### src/rtl/alu_pkg.sv
// Shared opcodes, FSM state encoding and pattern constants for the ALU sequencer.
package alu_pkg;

  localparam int unsigned OP_W = 3;

  localparam logic [OP_W-1:0] OP_ADDC     = OP_W'(0);
  localparam logic [OP_W-1:0] OP_ADD      = OP_W'(1);
  localparam logic [OP_W-1:0] OP_LOGIC    = OP_W'(2);
  localparam logic [OP_W-1:0] OP_ANY      = OP_W'(3);
  localparam logic [OP_W-1:0] OP_PATTERN  = OP_W'(4);
  localparam logic [OP_W-1:0] OP_SWAP_INV = OP_W'(5);
  localparam logic [OP_W-1:0] OP_MUL      = OP_W'(6);
  localparam logic [OP_W-1:0] OP_ACC      = OP_W'(7);

  // Set-bit counts that make the pattern op pass on A and B respectively.
  localparam int unsigned PATTERN_ONES_A = 1;
  localparam int unsigned PATTERN_ONES_B = 2;

  typedef enum logic [1:0] {
    ST_IDLE = 2'd0,
    ST_EXEC = 2'd1,
    ST_MUL  = 2'd2,
    ST_DONE = 2'd3
  } state_t;

endpackage

### src/rtl/alu_op_sequencer_if.sv
// Request/result bus between the switch/key front end and the sequencer.
interface alu_op_sequencer_if
  import alu_pkg::*;
#(
  parameter int unsigned WIDTH = 4
);
  logic                  start;
  logic [OP_W-1:0]       op;
  logic [WIDTH-1:0]      a;
  logic [WIDTH-1:0]      b;
  logic                  cin;
  logic                  acc_clr;
  logic                  busy;
  logic                  done;
  logic [2*WIDTH-1:0]    result;
  logic [2*WIDTH-1:0]    acc;

  modport master (
    output start, op, a, b, cin, acc_clr,
    input  busy, done, result, acc
  );

  modport slave (
    input  start, op, a, b, cin, acc_clr,
    output busy, done, result, acc
  );
endinterface

### src/rtl/alu_core.sv
// Combinational single-cycle ALU function set; multiply is iterated by the sequencer.
module alu_core
  import alu_pkg::*;
#(
  parameter int unsigned WIDTH = 4
) (
  input  logic [WIDTH-1:0]   a,
  input  logic [WIDTH-1:0]   b,
  input  logic               cin,
  input  logic [OP_W-1:0]    op,
  input  logic [2*WIDTH-1:0] acc,
  output logic [2*WIDTH-1:0] y
);
  localparam int unsigned RW = 2 * WIDTH;

  // Operation select; multiply yields zero here since it is sequenced elsewhere.
  always_comb begin
    y = '0;
    case (op)
      OP_ADDC:     y = RW'(a) + RW'(b) + RW'(cin);
      OP_ADD:      y = RW'(a) + RW'(b);
      OP_LOGIC:    y = {~(a & b), a ^ b};
      OP_ANY:      y = ((|a) || (|b)) ? RW'(8'h0F) : '0;
      OP_PATTERN:  y = (($countones(a) == PATTERN_ONES_A) &&
                        ($countones(b) == PATTERN_ONES_B)) ? {b, a} : '0;
      OP_SWAP_INV: y = {b, ~a};
      OP_ACC:      y = acc + RW'(a);
      default:     y = '0;
    endcase
  end
endmodule

### src/rtl/alu_op_sequencer.sv
// Handshaked ALU controller: captures a request, runs it, holds result and accumulator.
module alu_op_sequencer
  import alu_pkg::*;
#(
  parameter int unsigned WIDTH = 4
) (
  input  logic               clock,
  input  logic               resetn,
  alu_op_sequencer_if.slave  bus
);
  localparam int unsigned RW = 2 * WIDTH;
  localparam int unsigned CW = (WIDTH > 1) ? $clog2(WIDTH) : 1;

  state_t            state_q, state_d;
  logic [WIDTH-1:0]  a_q, a_d, b_q, b_d;
  logic [OP_W-1:0]   op_q, op_d;
  logic              cin_q, cin_d;
  logic [CW-1:0]     cnt_q, cnt_d;
  logic [RW-1:0]     partial_q, partial_d;
  logic              busy_q, busy_d, done_q, done_d;
  logic [RW-1:0]     result_q, result_d, acc_q, acc_d;
  logic [RW-1:0]     core_y, addend;

  alu_core #(.WIDTH(WIDTH)) u_core (
    .a   (a_q),
    .b   (b_q),
    .cin (cin_q),
    .op  (op_q),
    .acc (acc_q),
    .y   (core_y)
  );

  assign bus.busy   = busy_q;
  assign bus.done   = done_q;
  assign bus.result = result_q;
  assign bus.acc    = acc_q;

  // State register.
  always_ff @(posedge clock or negedge resetn) begin
    if (!resetn) state_q <= ST_IDLE;
    else         state_q <= state_d;
  end

  // Next-state and next-register values for the capture/execute/multiply flow.
  always_comb begin
    state_d   = state_q;
    a_d       = a_q;
    b_d       = b_q;
    op_d      = op_q;
    cin_d     = cin_q;
    cnt_d     = cnt_q;
    partial_d = partial_q;
    busy_d    = busy_q;
    done_d    = 1'b0;
    result_d  = result_q;
    acc_d     = acc_q;
    addend    = b_q[cnt_q] ? (RW'(a_q) << cnt_q) : '0;
    case (state_q)
      ST_IDLE: begin
        if (bus.acc_clr) acc_d = '0;
        if (bus.start) begin
          a_d    = bus.a;
          b_d    = bus.b;
          op_d   = bus.op;
          cin_d  = bus.cin;
          busy_d = 1'b1;
          if (bus.op == OP_MUL) begin
            state_d   = ST_MUL;
            cnt_d     = '0;
            partial_d = '0;
          end else begin
            state_d = ST_EXEC;
          end
        end
      end
      ST_EXEC: begin
        result_d = core_y;
        if (op_q == OP_ACC) acc_d = core_y;
        done_d  = 1'b1;
        busy_d  = 1'b0;
        state_d = ST_DONE;
      end
      ST_MUL: begin
        partial_d = partial_q + addend;
        cnt_d     = cnt_q + CW'(1);
        if (cnt_q == CW'(WIDTH - 1)) begin
          result_d = partial_q + addend;
          done_d   = 1'b1;
          busy_d   = 1'b0;
          state_d  = ST_DONE;
        end
      end
      ST_DONE: begin
        state_d = ST_IDLE;
      end
      default: state_d = ST_IDLE;
    endcase
  end

  // Operand, iteration and output registers.
  always_ff @(posedge clock or negedge resetn) begin
    if (!resetn) begin
      a_q       <= '0;
      b_q       <= '0;
      op_q      <= '0;
      cin_q     <= 1'b0;
      cnt_q     <= '0;
      partial_q <= '0;
      busy_q    <= 1'b0;
      done_q    <= 1'b0;
      result_q  <= '0;
      acc_q     <= '0;
    end else begin
      a_q       <= a_d;
      b_q       <= b_d;
      op_q      <= op_d;
      cin_q     <= cin_d;
      cnt_q     <= cnt_d;
      partial_q <= partial_d;
      busy_q    <= busy_d;
      done_q    <= done_d;
      result_q  <= result_d;
      acc_q     <= acc_d;
    end
  end
endmodule

### src/flat_wrapper.sv
// flat-port wrapper written by rule: the top's interface ports become plain ports
module alu_op_sequencer_flat import alu_pkg::*;
#(
  parameter int unsigned WIDTH = 4
)
  (clock, resetn, bus_start, bus_op, bus_a, bus_b, bus_cin, bus_acc_clr, bus_busy, bus_done, bus_result, bus_acc);
  alu_op_sequencer_if #(.WIDTH(WIDTH)) bus_i ();
  input  logic clock;
  input  logic resetn;
  input wire logic [$bits(bus_i.start)-1:0] bus_start;
  input wire logic [$bits(bus_i.op)-1:0] bus_op;
  input wire logic [$bits(bus_i.a)-1:0] bus_a;
  input wire logic [$bits(bus_i.b)-1:0] bus_b;
  input wire logic [$bits(bus_i.cin)-1:0] bus_cin;
  input wire logic [$bits(bus_i.acc_clr)-1:0] bus_acc_clr;
  output wire logic [$bits(bus_i.busy)-1:0] bus_busy;
  output wire logic [$bits(bus_i.done)-1:0] bus_done;
  output wire logic [$bits(bus_i.result)-1:0] bus_result;
  output wire logic [$bits(bus_i.acc)-1:0] bus_acc;
  assign bus_i.start = bus_start;
  assign bus_i.op = bus_op;
  assign bus_i.a = bus_a;
  assign bus_i.b = bus_b;
  assign bus_i.cin = bus_cin;
  assign bus_i.acc_clr = bus_acc_clr;
  assign bus_busy = bus_i.busy;
  assign bus_done = bus_i.done;
  assign bus_result = bus_i.result;
  assign bus_acc = bus_i.acc;
  alu_op_sequencer #(.WIDTH(WIDTH)) u_core (.clock(clock), .resetn(resetn), .bus(bus_i));
endmodule
### config.mk
export PLATFORM = ihp-sg13g2
export DESIGN_NAME = alu_op_sequencer_flat
export DESIGN_NICKNAME = d
export VERILOG_FILES = /design/src/rtl/alu_pkg.sv /design/src/rtl/alu_op_sequencer_if.sv /design/src/rtl/alu_core.sv /design/src/rtl/alu_op_sequencer.sv /design/src/flat_wrapper.sv
export SDC_FILE = /design/constraint.sdc
export NUM_CORES = 1
export LEC_CHECK = 0
export BUFFER_PORTS_ARGS = -buffer_cell sg13g2_buf_2
export CORE_MARGIN = 20
export CORE_UTILIZATION = 35
export CTS_BUF_LIST = sg13g2_buf_8
export DETAILED_ROUTE_END_ITERATION = 7
export PLACE_DENSITY = 0.5
export REMOVE_ABC_BUFFERS = 1
export SLEW_MARGIN = 20
export SYNTH_ARGS = -nofsm -noshare
export SYNTH_HDL_FRONTEND = slang
export SYNTH_SLANG_ARGS = --single-unit
### constraint.sdc
create_clock -name clock -period 1.7 [get_ports clock]
set_input_delay 0.34 -clock clock [delete_from_list [all_inputs] [get_ports clock]]
set_output_delay 0.34 -clock clock [all_outputs]
set_load 0.05 [all_outputs]
==> impl_metrics.toml <==
[run_status]
run_status = "finished clean"

[setup_path]
rr_worst_depth = 9
worst-endpoint-required_ns = 1.73
crit_fanout = 7
timing.critical_path.to_type = "flip-flop"
worst_ep_arrival_time_ns = 1.62
worstSetupStartpointType = "flip-flop"
crit_type = "reg -> reg"

[sta]
max-slew-margin-rel_pct = 81.41
fin_crit_ns = 1.587
fin_skew_ns = 0.006941
finalSetupTns_ns = 0
setup_viol = 0
final-hold-violation-count = 0
tightestPinTransition_ns = 0.4662
fmax_mhz = 629.9
count_of_final_max_slew_check_failures = 0
holdWs_ns = 0.3013
final_min_period_over_clock_period_pct = 93.38
fanout_violations = 0

[global_route]
antenna_found_initial = 0
grt_pass1_wl_mm = 20.20
first_global_vias = 3057
grt_max_degree = 9
gr-total-overflow = 0
grt_use_total_pct = 6.282

[logic_synthesis]
post_synth_inst_count = 402
synthDistinctLibCells = 35
synthesized_flop_and_latch_total = 42
post_synth_most_frequent_cells = "sg13g2_o21ai_1 (45), sg13g2_dfrbpq_1 (42), sg13g2_nand2_1 (39)"
syn_avg_cell_area_um2 = 14.31
yosysMostFrequentCell = "sg13g2_o21ai_1"
yosysWarningCount = 1
share_of_yosys_cell_area_claimed_by_the_top_area_cell_type_pct = 35.76
syn-cell-area_mm2 = 0.005753
yosysTopAreaCell = "sg13g2_dfrbpq_1"
yosysSeqAreaShare_pct = 35.76
yosys-top-cells-area = "sg13g2_dfrbpq_1 (36%), sg13g2_o21ai_1 (7.1%), sg13g2_mux2_1 (5.0%)"
primary_flip_flop_cell_chosen_by_synthesis_mapping = "sg13g2_dfrbpq_1"

[clock_tree]
cts-root-buf = "sg13g2_buf_8"
clkTransAtPathRegs_ns = 0.04
clock_sink_count = 42
clk_path_buf_depth = 2
ctsHoldBuffers = 0
clkLatencyLatePin_ns = 0.18
h-tree-depth = 3
cts_tree = "built"
numCtsBuffers = 9

[drt]
detail_route.wirelength_mm = 12.64
drtAntennaViolNets = 0
drt_first_iter_violations = 121
router_iterations_before_antenna_repair = 4
wire_per_inst_um = 26.28
drc_errors = 0
num_vias = 3038
drt-vias-per-instance = 6.316

[min_path]
whs_path_depth = 2
hp-class = "reg -> reg"

[floorplan]
initial_core_util_pct = 36.12
design.portCount = 34
num_rows = 33
coreArea_mm2 = 0.01593
die_x_um = 168.2
fp.dieArea_mm2 = 0.02829
floorplan.die.height_um = 168.2
well_tap_count = 0

[place]
detailed_place_hpwl_mm = 10.01
finalWeightedCongestion = 0.4767
dp_cells = 460
port_buffers = 33

[layout]
multi_input_gate_area_mm2 = 0.003168
post-route-util_pct = 40.48
post_layout_net_count = 493
fill_cells = 1037
final_layout_size_suffix_gt1_share_pct = 13.93
syn_to_final_growth_pct = 12.05
seq_area_mm2 = 0.002070
diodes = 0
layout.cells.non_filler = 481

[pwr]
power_per_cell_area_mw_per_mm2 = 920.4
maximum_vdd_drop_uv = 38750
power_leakage_nw = 618.6

[run]
cap_violations = 0
[sequential cells by signal (all words and copies together) (netlist names)]
| signal | cells |
|---|---|
| u_core.bus.acc | 8 |
| u_core.partial_q | 8 |
| u_core.cin_q | 1 |
| u_core.bus.done | 1 |
| u_core.op_q | 3 |
| u_core.a_q | 4 |
| u_core.cnt_q | 2 |
| u_core.state_q | 2 |
| u_core.bus.busy | 1 |
| u_core.b_q | 4 |
| u_core.bus.result | 8 |
[worst max-delay path: stages (launching register included)]
cell and delay [ns]:
sg13g2_dfrbpq_2 0.22, sg13g2_buf_2 0.11, sg13g2_nand3b_1 0.12, sg13g2_a21oi_2 0.09, sg13g2_a22oi_1 0.13, sg13g2_a221oi_1 0.18, sg13g2_or4_1 0.15, sg13g2_a21o_2 0.14
sg13g2_mux2_1 0.16, sg13g2_a221oi_1 0.14
[timing repair]
action                     4_1_cts  5_1_grt
resized for setup                0       12
setup buffers                    0        6
setup endpoints to repair        0        7
[per-stage QoR]
step	instance area (µm²)	worst slack [ns]	total power, W
after floorplan	5369	0.09022	0.004146
after global placement	6133	0.08028	0.005202
after detailed placement	6133	0.06182	0.005211
after CTS	6378	0.04569	0.005922
after global routing	6447	-0.02138	0.006380
final	6447	0.1125	0.005934
[layer usage]
metal	vias up	GRT usage (%)	wire [µm]
Metal5	-	0	0
Metal4	0	0.1128	264
Metal3	45	10.20	5811
Metal2	1409	15.43	6564
Metal1	1584	-	-
[cells by family after synthesis]
logic type | after synthesis | share of synthesized area (%)
XOR/XNOR | 26 | 6.560
AND/OR/NAND/NOR | 156 | 23.94
buffers and inverters | 57 | 9.272
multiplexers | 17 | 5.708
flip-flops | 42 | 35.76
AO/OA/AOI/OAI | 104 | 18.76
[cell usage in the layout, fill, tap and decap left out, types with 5 or more instances in the layout]
| master | netlist | final |
|---|---|---|
| sg13g2_a21o_1 | 13 | 13 |
| sg13g2_a21oi_1 | 23 | 22 |
| sg13g2_a221oi_1 | 12 | 12 |
| sg13g2_a22oi_1 | 10 | 10 |
| sg13g2_and2_1 | 16 | 16 |
| sg13g2_buf_1 | 17 | 50 |
| sg13g2_buf_2 | 1 | 42 |
| sg13g2_buf_8 | 7 | 12 |
| sg13g2_dfrbpq_1 | 42 | 35 |
| sg13g2_dfrbpq_2 | 0 | 7 |
| sg13g2_inv_1 | 24 | 30 |
| sg13g2_mux2_1 | 16 | 16 |
| sg13g2_nand2_1 | 39 | 39 |
| sg13g2_nand3_1 | 19 | 19 |
| sg13g2_nand3b_1 | 5 | 5 |
| sg13g2_nor2_1 | 32 | 32 |
| sg13g2_nor2b_1 | 10 | 10 |
| sg13g2_nor3_1 | 10 | 10 |
| sg13g2_o21ai_1 | 45 | 45 |
| sg13g2_or2_1 | 5 | 5 |
| sg13g2_xnor2_1 | 18 | 18 |
| sg13g2_xor2_1 | 8 | 8 |
[power by group]
part | switching [W] | internal (W) | total [W]
clock network | 0.000283 | 0.000400 | 0.000684
registers | 0.000307 | 0.00193 | 0.00224
logic | 0.00175 | 0.00126 | 0.00301
[final timing paths]
check	slack (ns)	endpoint	start
max	0.11	u_core.bus.result[7]$_DFFE_PN0P_	u_core.b_q[0]$_DFFE_PN0P_
min	0.30	u_core.bus.result[6]$_DFFE_PN0P_	u_core.bus.result[6]$_DFFE_PN0P_
max reg2reg	0.11	u_core.bus.result[7]$_DFFE_PN0P_	u_core.b_q[0]$_DFFE_PN0P_
min reg2reg	0.30	u_core.bus.result[6]$_DFFE_PN0P_	u_core.bus.result[6]$_DFFE_PN0P_
max in group asynchronous	0.91	u_core.cin_q$_DFFE_PN0P_	resetn
min in group asynchronous	0.41	u_core.partial_q[2]$_DFFE_PN0P_	resetn
[cell type report]
type                       instances  area share (%)
timing repair buffer              95           12.64
clock inverter                     6          0.5066
clock buffer                       9           3.293
multi-input combinational        303           49.14
inverter                          26           2.308
sequential                        42           32.11
(Power assumes the default switching activity.)
